`config.mk`:
```
export PLATFORM = ihp-sg13g2
export DESIGN_NAME = restoring_divider
export DESIGN_NICKNAME = d
export VERILOG_FILES = /design/src/rtl/restoring_divider.sv
export SDC_FILE = /design/constraint.sdc
export NUM_CORES = 1
export LEC_CHECK = 0
export BUFFER_PORTS_ARGS = -buffer_cell sg13g2_buf_2
export CAP_MARGIN = 40
export CORE_UTILIZATION = 30
export DETAILED_ROUTE_END_ITERATION = 8
export PLACE_DENSITY = 0.57
export SYNTH_ARGS = -nofsm -noshare
export SYNTH_HDL_FRONTEND = slang
export SYNTH_SLANG_ARGS = --single-unit
```
`constraint.sdc`:
```
create_clock -name clk -period 2 [get_ports clk]
set_input_delay 0.6 -clock clk [delete_from_list [all_inputs] [get_ports clk]]
set_output_delay 0.6 -clock clk [all_outputs]
set_load 0.01 [all_outputs]
```
`src/rtl/restoring_divider.sv`:
```
// Unsigned restoring divider: one quotient bit per clock, MSB first.
// Zero divisor short-circuits straight to DONE with a flagged result.
module restoring_divider #(
    parameter int DW = 8,
    parameter int VW = 4
) (
    input  logic          clk,
    input  logic          rst,
    input  logic          start,
    input  logic [DW-1:0] dividend,
    input  logic [VW-1:0] divisor,
    output logic          busy,
    output logic          done,
    output logic [DW-1:0] quotient,
    output logic [VW-1:0] remainder,
    output logic          div_by_zero
);

    localparam logic [1:0] IDLE = 2'd0;
    localparam logic [1:0] RUN  = 2'd1;
    localparam logic [1:0] DONE = 2'd2;

    localparam int CW = (DW > 1) ? $clog2(DW) : 1;

    logic [1:0]    state;
    logic [CW-1:0] cnt;
    // Dividend bits shift out of the top while quotient bits shift in below.
    logic [DW-1:0] work;
    logic [VW-1:0] dvs;
    logic [VW:0]   prem;

    logic [VW:0]   shifted;
    logic [VW+1:0] trial;
    logic          qbit;
    logic [VW:0]   next_prem;
    logic [DW-1:0] next_work;
    logic          accept;
    logic          last;

    always_comb begin
        shifted   = {prem[VW-1:0], work[DW-1]};
        trial     = {1'b0, shifted} - {2'b00, dvs};
        qbit      = ~trial[VW+1];
        next_prem = qbit ? trial[VW:0] : shifted;
        next_work = {work[DW-2:0], qbit};
        accept    = start && ((state == IDLE) || (state == DONE));
        last      = (cnt == CW'(DW - 1));
    end

    assign busy = (state == RUN);
    assign done = (state == DONE);

    always_ff @(posedge clk or posedge rst) begin
        if (rst) begin
            state       <= IDLE;
            cnt         <= '0;
            work        <= '0;
            dvs         <= '0;
            prem        <= '0;
            quotient    <= '0;
            remainder   <= '0;
            div_by_zero <= 1'b0;
        end else begin
            unique case (state)
                IDLE, DONE: begin
                    if (accept) begin
                        work <= dividend;
                        dvs  <= divisor;
                        prem <= '0;
                        cnt  <= '0;
                        if (divisor == '0) begin
                            state       <= DONE;
                            quotient    <= '1;
                            remainder   <= dividend[VW-1:0];
                            div_by_zero <= 1'b1;
                        end else begin
                            state <= RUN;
                        end
                    end else begin
                        state <= IDLE;
                    end
                end
                RUN: begin
                    work <= next_work;
                    prem <= next_prem;
                    cnt  <= cnt + 1'b1;
                    if (last) begin
                        state       <= DONE;
                        quotient    <= next_work;
                        remainder   <= next_prem[VW-1:0];
                        div_by_zero <= 1'b0;
                    end
                end
                default: state <= IDLE;
            endcase
        end
    end

endmodule
```
Yosys cells after proc, flatten, opt, wreduce, memory -nomap -nowiden. Cells that the tools add are included.

$add $sub $neg: 2. Equality and inequality tests: 6. Mux-type cells: 23. Bitwise operators: 1. Reduce and logical (&&, ||, !) cells: 9.

Operator list (number): 2-to-1 mux 8 bit (4); one-hot mux 8 bit (2 select lines) (2); 2-to-1 mux 4 bit (5); one-hot mux 4 bit (2 select lines) (2); 2-to-1 mux 2 bit (3); one-hot mux 3 bit (2 select lines) (1); subtractor 5 x 4 -> 6 bit (1); logical NOT 4 bit (1); inequality test 2 bit, second input constant (2); one-hot mux 2 bit (2 select lines) (1); AND reduction 2 bit (2); AND reduction 4 bit (1); adder 3 x 1 -> 3 bit, second input constant (1); == test 3 bit, second input constant (1); 2-to-1 mux 1 bit (3); 2-to-1 mux 3 bit (1); == test 2 x 1 -> 1 bit, second input constant (1); == test 2 bit, second input constant (1); logical NOT 2 bit (1); inequality test 2 x 1 -> 1 bit, second input constant (1); one-hot mux 1 bit (2 select lines) (1); nonzero test 2 bit (1); OR reduction 2 bit (1); logical AND 1 bit (1); other kinds (2) (2).

Flip-flop bits (word level): 34. Input port bits: 15. Output and inout port bits: 15. Logic and storage cells: 49.

Logic depth before layout (Yosys ltp). Gate-level depths: netlist of the first run.

Depth in word-level cells: 5. Gate-level depth with buffers: 8. Mapped depth without buffers: 7.

Least setup slack after synthesis of the first run. No wires, ideal clock.

Path type: input port to flip-flop. Start point: input start. End point: register remainder[0]. Setup time: 0.126 ns. Arrival: 1.311 ns. Required time: 1.874 ns. Slack: 0.563 ns. Stages on the path: 7. Path buffers: 2. Path through: nor2b_1 -> buf_1 -> nand2_1 -> nor2b_2 -> buf_1 -> a22oi_1 -> nand3_1.

Cells in the longest elaborated chain, start to end: 3.

RTL lines: start, declared (line 9) `input logic start,`; logical AND 1 bit (line 46) `accept = start && ((state == IDLE) || (state == DONE));`; inequality test 2 bit (no line); AND reduction 4 bit (no line); end signal, assigned (line 74) `remainder <= dividend[VW-1:0];`; end signal, assigned (line 90) `remainder <= next_prem[VW-1:0];`; end, declared (line 15) `output logic [VW-1:0] remainder,`.

Every way passes these cells. A chain may end at the register's enable or synchronous reset.

Worst setup path in the final report of the first run.
Start point: register state[0]. End point: output busy.

Cells in the longest elaborated chain, start to end: 1.

RTL lines: start, declared (line 25) `logic [1:0] state;`; start signal, assigned (line 55) `state <= IDLE;`; start signal, assigned (line 72) `state <= DONE;`; start signal, assigned (line 77) `state <= RUN;`; == test 2 x 1 -> 1 bit (line 50) `assign busy = (state == RUN);`; end, declared (line 12) `output logic busy,`.

Every way passes these cells.

==> results of run 1 <==
-- flip-flops by register name, indices dropped and copies added (netlist names) --
signal	flops
state	2
remainder	4
prem	4
div_by_zero	1
cnt	3
dvs	4
quotient	8
work	8
-- critical path: cells and delay by family (launching register included) --
family,cells,cell delay [ns]
and+or+nand+nor,1,0.19
buffers and inverters,2,0.33
DFF,1,0.20
-- synth_stat cells (all sizes together), types with 5 or more instances --
cell type / count
dfrbpq: 34
nor2b: 9
nor2: 15
inv: 26
nand2b: 5
nand3: 6
buf: 7
a221oi: 5
nand2: 19
o21ai: 27
a22oi: 10
a21oi: 11
-- cell type report --
cell class	instances	share of cell area [%]
Sequential cell	34	47.00
Clock inverter	6	0.9217
Clock buffer	9	3.687
Timing Repair Buffer	44	10.60
Inverter	26	3.994
Multi-Input combinational cell	125	33.79
-- power groups by stage --
stage	clock network, uW	registers (uW)	logic, uW
detailed placement	0	1500	910
floorplan	0	1490	621
global route	387	1520	1030
CTS	354	1490	918
finish	343	1490	902
global placement	0	1500	900
-- kinds of logic (layout without fill, tap and decap cells) --
group | count (synthesis) | in the layout | synth area share [%]
AOI/OAI and AO/OA | 57 | 57 | 18.87
buffers and inverters | 33 | 85 | 6.295
DFF | 34 | 34 | 54.52
and+or+nand+nor | 63 | 63 | 17.52
xor gates and xnor gates | 2 | 2 | 0.9502
muxes | 3 | 3 | 1.841
-- worst max-delay path by stage --
| stage | end | slack (ns) |
|---|---|---|
| 3_3_place_gp | quotient[5] | 0.34 |
| 5_1_grt | busy | 0.35 |
| 6_report | busy | 0.45 |
| 2_1_floorplan | remainder[0] | 0.56 |
| 4_1_cts | busy | 0.45 |
| 3_5_place_dp | quotient[3] | 0.30 |
-- per-stage QoR --
step	power [uW]	area, um2	setup WS [ns]
finish	2733	3544	0.4527
global route	2943	3544	0.3516
CTS	2763	3544	0.4486
detailed placement	2411	3380	0.3043
global placement	2401	3380	0.3357
floorplan	2111	3055	0.5630
-- per-layer routing --
layer	vias up	wire [um]	share of wire [%]
Metal1	775	-	-
Metal2	588	3272	56
Metal3	21	2468	42
Metal4	0	130	2.2
Metal5	-	0	0
==> results summary, run 1 <==
The flow ran to the end, and the final reports show no timing, DRC or antenna violations. The maximum clock frequency is between 600 and 700 MHz. At the end of the flow, the number of nets in the layout was around 260. The internal power of the cells totals 1930 uW. Clock latency on the worst-skew pair, taken at its later pin, is ~0.22 ns. The leakage power of the design is 0.4056 uW. The largest total area in the synthesized netlist belongs to sg13g2_dfrbpq_1. The worst register-to-register path begins at prem[0]. The area of the core came out at 9859 um2.

The post-route antenna net violation count came out at 0. The setup check on the worst reg-to-reg path leaves a slack of approximately 0.66 ns. The post-cts repair resize count came out at 0. The placed instance count came out at 229. Among all stages on the critical path, the largest delay is contributed by sg13g2_dfrbpq_1. At the worst endpoint, the required time is between 1 and 1.5 ns. The first global-routing pass estimated around 9.3 mm of wire. The critical path starts at state[0].

The endpoint identified for the worst register-to-register timing path is prem[1]. The classification of the worst setup path is reg -> out. The post-route clock period utilization came out at 77.36%. Using the TritonRoute via totals, the vias-per-cell ratio works out to 5.672.

On the worst path, the slowest cell contributes a delay of 0.20 ns. The maximum fanout along the worst path is 8. The number of synthesized register bits is 34. The overflow left after global routing is 0. Global routing used between 4 and 5% of the available tracks. The number of antenna violations at the first check in global routing came out at 0. The worst setup path is captured at a primary output. The number of nets in the synthesized netlist is 207. Post-CTS timing repair inserted 0 buffers for setup.

The weighted congestion at the end of routability-driven global placement came out at ~0.45. The area of combinational cells with multiple inputs came out at 1198 um2. The worst clock skew on the final layout is 0.004743 ns. The number of setup violations in the final report is 0. The per-instance average area after synthesis is between 15 and 20 um2. TritonCTS built the clock tree.

The worst slew margin relative to its limit is 86.81%. The routing usage on Metal4 is 0%. The number of top-level pins came out at 30.

The filler cell count is between 600 and 700. After global routing, the most crowded layer is Metal2. The via count of the first global-routing pass was 1485.

The die is 135.9 um tall. The peak supply drop is 6.069 mV. Across the run, the number of max-cap violations was 0. In this run the clock root is driven by a sg13g2_buf_4. The worst hold path terminates at quotient[2]. The die span in x is 135.9 um.

The Metal2 demand-to-capacity share in global routing is approximately 12%. The number of H-tree branching levels came out at 3. The most frequent standard cell in the layout excluding fill and tap cells is sg13g2_dfrbpq_1.

Hold timing on the final database bottoms out at a slack of 0.2840 ns. The final non-filler cell total came out at 244. The overall via count from detail_route came out at 1384.

The post-synthesis cell count came out at 192. Across the whole layout, storage elements account for 1666 um2. The repair_antennas step left the layout with diodes totalling 0.

The number of I/O port buffers came out at 29. Registers are responsible for 54.4% of the overall power. STA puts the critical path data arrival time at about 0.95 ns. The switching part of the total is 29.37%. The net switching power of the design came out at 802.6 uW. The final core utilization is 35.94%. The total negative slack is 0 ns. The number of CTS-inserted buffers came out at 9. The share of power burned in the clock network came out at between 10% and 20%. The area fraction of the dominant cell type after synthesis is 54.52%. The number of design rule violations left after detail routing is 0. In this run the cell area of the synthesized design comes to 3055 um2. The number of iterations in the first detailed-routing pass came out at 4. The area growth from synthesis to layout is 15.97%. The final max-slew violation count came to 0. The overall routed net length came out at 5.871 mm. The cell depth of the worst hold path is 2. The path depth of the worst reg2reg path came out at 6.

The worst hold path begins at quotient[2]. The worst path in the final design needs a cycle of 1.547 ns, including I/O delays and setup. The sequential area share after synthesis is 54.52%. The die covers 18470 um2.

The register clock-pin slew on the reported worst setup and hold paths came out at about 0.04 ns. In this run, post-CTS hold repair placed 0 buffers. The final routed wire length divided by cell count came out at 24.06 um.

The largest net degree at the start of global routing came out at 9. The path type of the worst min-delay path is reg -> reg. The number of distinct library cells after synthesis came out at 24.

In the synthesized netlist the dominant register cell turns out to be sg13g2_dfrbpq_1. In the layout the commonest cells are sg13g2_dfrbpq_1, sg13g2_inv_1, sg13g2_buf_2, sg13g2_o21ai_1, sg13g2_nand2_1. The effective utilization at floorplan is 30.99%.

The fraction of final layout cells sized beyond drive strength 1 is 18.44%. Traced cell by cell, the critical path runs through nand2b_1 -> inv_1 -> buf_2. Sorting the synthesized cells by area gives the leading types as sg13g2_dfrbpq_1, sg13g2_o21ai_1, sg13g2_inv_1. The number of buffers between clock root and the deepest sink is 2. The kind of start point of the critical path is a register.

The inserted tap cell count is 0. The CTS sink count is 34. Setup repair after global routing left no endpoint under its margin. The violation count after the first detailed-routing iteration is 70.

The number of max-fanout violations in the final report is 0. The share of total power dissipated in combinational logic is 33.0%. For this run, the number of Yosys warnings is 1. For this run, global-route usage on Metal3 was measured as 7.157%. The floorplan row count is 26.

The post-detailed-placement half-perimeter wirelength is 4.568 mm. The count of endpoints failing hold in the final timing report came out at 0. At the pin with the least slew margin, the transition time is 0.3306 ns.

The power per cell area is a little under 800 nW/um2.
Power figures use the tool's default switching activity.
==> inputs of run 2 (changes only) <==
Settings changed: PLACE_DENSITY 0.57 to 0.59.
Clock period 2 ns to 1.4 ns, I/O delays scaled along.
==> results summary, run 2 (synthesized netlist as in run 1, its figures left out) <==
The worst setup path is captured at a primary output. The kind of start point of the critical path is a register. The post-place setup slack is 0.02317 ns (-0.2812 ns). The total die area is 18470 um2 (unchanged).

The filler cell count came out at 663 (+0.45%). The count of nets after finishing is 264 (+3.5%). The number of antenna violations at the first check in global routing is 0 (unchanged).

The maximum fanout along the worst path is 7 (-1). The violation count after the first detailed-routing iteration is 56 (-20%). The final worst-path setup slack is 0.1410 ns (-0.3117 ns). The number of hold-repair buffers added at the cts stage came out at 0 (unchanged). The peak supply drop came out at 9.190 mV (+51%). Following the worst setup path forward leads to its endpoint at busy. The first-pass GRT wire length is 9.525 mm (+2.1%). The number of iterations in the first detailed-routing pass is 4 (unchanged).

The floorplan row count is 26 (unchanged). The average vias per placed instance is 5.605 (-1.2%). The number of top-level pins is 30 (unchanged).

Tracing the worst setup path back leads to its startpoint at state[0]. The number of CTS-inserted buffers came to 9 (unchanged). Leaving out fill and tap cells, the most frequent cell in the layout is sg13g2_dfrbpq_1. The largest net degree at the start of global routing is 9 (unchanged).

The effective utilization at floorplan came to 30.99% (unchanged). In the layout the commonest cells are sg13g2_dfrbpq_1, sg13g2_inv_1, sg13g2_buf_2, sg13g2_o21ai_1. The number of max-fanout violations in the final report is 0 (unchanged). The count of endpoints failing hold in the final timing report is 0 (unchanged). The area of the core came to 9859 um2 (unchanged). The worst slew margin relative to its limit is 90.72% (+3.9 points).

The die span in x is 135.9 um (unchanged). The worst register-to-register path ends at prem[0]. The fraction of final layout cells sized beyond drive strength 1 is 18.97% (+0.53 points). The number of H-tree branching levels came to 3 (unchanged). The sequential cell area is 1666 um2 (unchanged). The overall routed net length is 6.029 mm (+2.7%).

The global router's overall resource usage came out at 4.869% (+0.16 points). The leakage power of the design was 0.3992 uW (-1.6%). The final routed wire length divided by cell count came out at 23.83 um (-0.96%). The worst reg-to-reg setup slack came out at 0.15 ns (-0.51 ns).

The largest registers in the layout are quotient (8), work (8). The arrival time reported for the critical path endpoint is 0.84 ns (-0.11 ns). The number of violations of the max-capacitance limit was 0 (unchanged). The flow ran to the end, and the final reports show no timing, DRC or antenna violations. The cell sitting at the root of the clock tree is a sg13g2_buf_4.

The final max-slew violation count came out at 0 (unchanged). Derived from the worst setup path, the maximum achievable clock frequency is 794.3 MHz. The number of setup violations in the final report came out at 0 (unchanged).

The overflow left after global routing was 0 (unchanged). The CTS sink count is 34 (unchanged). The minimum hold slack came out at 0.2913 ns (+0.007253 ns). The post-cts repair resize count is 0 (unchanged). The post-detailed-placement half-perimeter wirelength is 4.689 mm (+2.6%).

The post-route antenna net violation count was 0 (unchanged). The via count of the first global-routing pass is 1496 (+0.74%). The overall via count from detail_route came out at 1418 (+2.5%). The actual transition at the worst max-transition pin came out at 0.2327 ns (-0.09790 ns). The insertion delay of the later-clocked pin in the worst-skew pair is 0.23 ns (about the same).

The number of design rule violations left after detail routing is 0 (unchanged). The number of antenna cells inserted is 0 (unchanged). The post-CTS setup-driven buffer insertion count is 0 (unchanged). The worst register-to-register path begins at dvs[1]. The inserted tap cell count was 0 (unchanged).

The path depth of the worst reg2reg path came out at 7 (+1). The register clock-pin slew on the reported worst setup and hold paths came out at 0.04 ns (about the same). The die span in y came to 135.9 um (unchanged). The power per cell area came to 1089 nW/um2 (+41%). The area of combinational cells with multiple inputs came to 1198 um2 (unchanged). The total negative slack is 0 ns (unchanged).

Relative to the synthesized area, the layout overhead comes to 19.12%. The post-route clock period utilization came out at 89.93%. The number of I/O port buffers came to 29 (unchanged). The number of buffers between clock root and the deepest sink was 2 (unchanged). Setup repair after global routing left no endpoint under its margin. The min-delay analysis places its worst path in the category reg -> reg. The required time of the critical path is 0.98 ns (-0.42 ns). TritonCTS built the clock tree. The worst path needs between 1 and 1.5 ns of the cycle, external delays included. The critical path is of the reg -> out type.

The worst clock skew on the final layout is 0.004902 ns (+0.0001589 ns). The weighted congestion at the end of routability-driven global placement is 0.4620 (+2.4%).
## run 2: cell types whose count changed in the layout (fill, tap and decap cells not counted)
cell,before,now
sg13g2_buf_4,9,11
sg13g2_buf_1,13,19
sg13g2_buf_8,0,1
## run 2: report_power, final
| part | switching (uW) | internal (uW) | total, uW |
|---|---|---|---|
| clock network | 246 | 248 | 494 |
| registers | 183 | 1940 | 2120 |
| logic | 735 | 616 | 1350 |
| total | 1160 | 2800 | 3960 |
## run 2: cell type report
type | count | area share [%]
multi-input combinational | 125 | 32.90
sequential | 34 | 45.76
clock buffer | 9 | 3.589
timing repair buffer | 53 | 12.96
clock inverter | 6 | 0.8973
inverter | 26 | 3.888
## run 2: worst min-delay path by stage
stage	from	end	slack (ns)	depth (start not counted)
4_1_cts	quotient[5]	quotient[5]	0.29	2
2_1_floorplan	cnt[2]	cnt[2]	0.27	1
3_3_place_gp	quotient[2]	quotient[2]	0.28	2
6_report	quotient[2]	quotient[2]	0.29	2
5_1_grt	quotient[3]	quotient[3]	0.31	2
3_5_place_dp	quotient[5]	quotient[5]	0.28	2
## run 2: per-stage QoR
stage	instances	power [uW]	area, um2	util, %
floorplan	192	3016	3055	-
global placement	238	3476	3476	35.26
detailed placement	238	3500	3476	35.26
CTS	253	4000	3640	36.92
global route	253	4245	3640	36.92
finish	253	3965	3640	36.92
## run 2: per-layer routing
layer | vias to the layer above | routed length [um] | track usage [%] | part of all wire [%]
Metal5 | - | 0 | 0 | 0
Metal3 | 10 | 2675 | 7.745 | 44
Metal4 | 0 | 42 | 0 | 0.70
Metal1 | 796 | - | - | -
Metal2 | 612 | 3311 | 12.25 | 55
## run 2: critical path, cell delays in order (launching register included)
cell and delay (ns):
sg13g2_dfrbpq_1 0.21, sg13g2_nand2b_1 0.12, sg13g2_inv_1 0.16, sg13g2_buf_2 0.13
==> inputs of run 3 (changes only) <==
Settings changed: PLACE_DENSITY 0.59 to 0.57.
Clock period 1.4 ns to 1.2 ns, I/O delays scaled along.
==> results summary, run 3 (synthesized netlist as in run 1, its figures left out) <==
The flow ran to the end, and the final reports show no timing, DRC or antenna violations. The post-route clock period utilization is 93.94%. The number of top-level pins is 30 (unchanged). The worst setup path is of the reg -> reg kind. The number of buffers and inverters on the critical path came out at 1 (-1). The filler cell count is 630 (-5.0%). The CTS tree is built. The delay of the slowest cell on the worst path is 0.21 ns (about the same). The number of iterations in the first detailed-routing pass came out at 5 (+1). The number of setup violations in the final report is 0 (unchanged). The number of I/O port buffers came out at 29 (unchanged).

Leaving out fill and tap cells, the most frequent cell in the layout is sg13g2_buf_2. The largest individual stage delay along the critical path comes from the cell sg13g2_a221oi_1. The number of hold-repair buffers added at the cts stage came out at 0 (unchanged). The sum of Metal4 wire segment lengths after detailed routing is 70 um (+67%). The wire length on Metal3 came out at 2.509 mm (-6.2%).

The weighted congestion at the end of routability-driven global placement is 0.4493 (-2.7%). The largest net degree at the start of global routing came out at 9 (unchanged). The number of antenna violations at the first check in global routing is 0 (unchanged). The worst clock skew on the final layout came out at 0.003840 ns (-0.001062 ns). The die span in x is 135.9 um (unchanged).

The arrival time reported for the critical path endpoint came out at 1.23 ns (+0.39 ns). The number of violations of the max-capacitance limit is 0 (unchanged). The final core utilization is 39.25% (+2.3 points).

The power per cell area is 1246 nW/um2 (+14%). The floorplan row count is 26 (unchanged). The number of max-fanout violations in the final report came out at 0 (unchanged). The maximum clock frequency came out at 887.1 MHz.

The cell type group with the largest total delay on the critical path is compound AO/OA/AOI/OAI gates. The final worst-path setup slack is 0.07277 ns (-0.06822 ns). The required time of the critical path was 1.31 ns (+0.33 ns). Relative to the synthesized area, the layout overhead comes to 26.66%. The peak supply drop is 7.309 mV (-20%). The post-route antenna net violation count is 0 (unchanged).

The fraction of final layout cells sized beyond drive strength 1 came out at 23.53% (+4.6 points). The count of nets after finishing was 283 (+7.2%). The post-place setup slack came out at -0.1104 ns (-0.1336 ns).

The overall routed net length came out at 6.021 mm (-0.13%). The maximum fanout along the worst path is 4 (-3). Clock tree synthesis selected as its root buffer the cell sg13g2_buf_4. The global router's overall resource usage came out at 4.724% (-0.14 points). The final max-slew violation count was 0 (unchanged).

The final routed wire length divided by cell count came to 22.14 um (-7.1%). The average vias per placed instance came to 5.548 (-1.0%). The number of CTS-inserted buffers came out at 9 (unchanged).

The actual transition at the worst max-transition pin was 0.2344 ns (+0.001659 ns). The die span in y is 135.9 um (unchanged). The CTS sink count came out at 34 (unchanged). The number of buffers between clock root and the deepest sink is 2 (unchanged). The final non-filler cell total came to 272 (+7.5%). The length of routed wiring on Metal2 came to 3.440 mm (+3.9%). The inserted tap cell count is 0 (unchanged). The post-detailed-placement half-perimeter wirelength came out at 4.710 mm (+0.45%).

Setup repair after global routing could not meet its margin everywhere. The leakage power of the design came to 0.3930 uW (-1.6%). The count of endpoints failing hold in the final timing report is 0 (unchanged).

The library cells used most frequently in the layout, excluding fill and tap cells, are sg13g2_buf_2, sg13g2_buf_1, sg13g2_inv_1, sg13g2_dfrbpq_1, sg13g2_o21ai_1. Walking the worst path, the cells encountered are nand2b_2 -> buf_2 -> nand2_2 -> a221oi_1 -> a21oi_1 -> a21oi_2 -> a21o_1. The path class of the tightest hold or removal check is reg -> reg.

The critical path endpoint category is a register. The worst slew margin relative to its limit came out at 90.65% (about the same). The insertion delay of the later-clocked pin in the worst-skew pair is 0.23 ns (about the same). The number of design rule violations left after detail routing came out at 0 (unchanged). The total die area came out at 18470 um2 (unchanged). The first-pass GRT wire length came out at 9.331 mm (-2.0%). The time the worst path needs with I/O delays and setup came out at 1.127 ns.

The violation count after the first detailed-routing iteration came out at 80 (+43%). The placed instance count came out at 254 (+6.7%). The number of H-tree branching levels is 3 (unchanged). The via count of the first global-routing pass is 1496 (unchanged). The sum of internal, switching and leakage power came out at 4820 uW (+22%). The register clock-pin slew on the reported worst setup and hold paths is 0.04 ns (about the same). The area of the core was 9859 um2 (unchanged).

The kind of start point of the critical path is a register. The number of antenna cells inserted is 0 (unchanged). The overflow left after global routing came out at 0 (unchanged). The effective utilization at floorplan came out at 30.99% (unchanged). The overall via count from detail_route came out at 1509 (+6.4%). The largest registers in the layout are quotient (8), work (8).
## run 3: cell count changes in the layout (fill, tap and decap cells not counted), moves of 2 or more
cell / previous run / this run
sg13g2_buf_2: 31 / 33
sg13g2_dfrbpq_1: 34 / 30
sg13g2_buf_8: 1 / 4
sg13g2_a21oi_2: 0 / 3
sg13g2_buf_1: 19 / 32
sg13g2_dfrbpq_2: 0 / 4
sg13g2_a21oi_1: 11 / 8
## run 3: area by class of cell
cell class / instances / area, um2 / share of cell area, %
Sequential cell: 34 / 1673 / 43.23
Clock inverter: 6 / 32.66 / 0.8439
Inverter: 26 / 143.3 / 3.704
Timing Repair Buffer: 72 / 669.5 / 17.30
Clock buffer: 9 / 130.6 / 3.376
Multi-Input combinational cell: 125 / 1221 / 31.55
## run 3: where the power goes
group | total (uW) | internal, uW | switching (uW)
Clock | 571 | 289 | 281
Sequential | 2480 | 2270 | 206
Combinational | 1770 | 853 | 917
Total | 4820 | 3410 | 1410
## run 3: worst paths after layout
path / startpoint / to / slack, ns / cells past startpoint
max in group asynchronous: rst / quotient[6] / 0.49 / 3
hold reg to reg: quotient[4] / quotient[4] / 0.29 / 2
setup / recovery: work[7] / prem[2] / 0.07 / 7
min in group asynchronous: rst / prem[1] / 0.53 / 2
setup reg to reg: work[7] / prem[2] / 0.07 / 7
hold / removal: quotient[4] / quotient[4] / 0.29 / 2
## run 3: tightest hold or removal path: cells and delay by family (launching register included)
| kind | cells | cell delay [ns] |
|---|---|---|
| flops | 1 | 0.18 |
| compound gates | 1 | 0.04 |
| buf+inv | 1 | 0.03 |
## run 3: what timing repair did
item	CTS	global route
resized for setup	0	12
hold endpoints to repair	0	0
setup buffers	0	3
setup endpoints to repair	0	6
## run 3: through the flow
stage | instance area [um2] | TNS (ns) | hold WS [ns]
6_report | 3870 | 0 | 0.2855
3_3_place_gp | 3636 | -0.6655 | 0.2730
2_1_floorplan | 3055 | 0 | 0.2721
5_1_grt | 3870 | -0.1033 | 0.3009
4_1_cts | 3799 | 0 | 0.2881
3_5_place_dp | 3636 | -0.9813 | 0.2757
## run 3: layer usage
layer / part of all wire (%) / global-route usage [%]
Metal5: 0 / 0
Metal4: 1.2 / 0
Metal2: 57 / 12.22
Metal3: 42 / 7.255
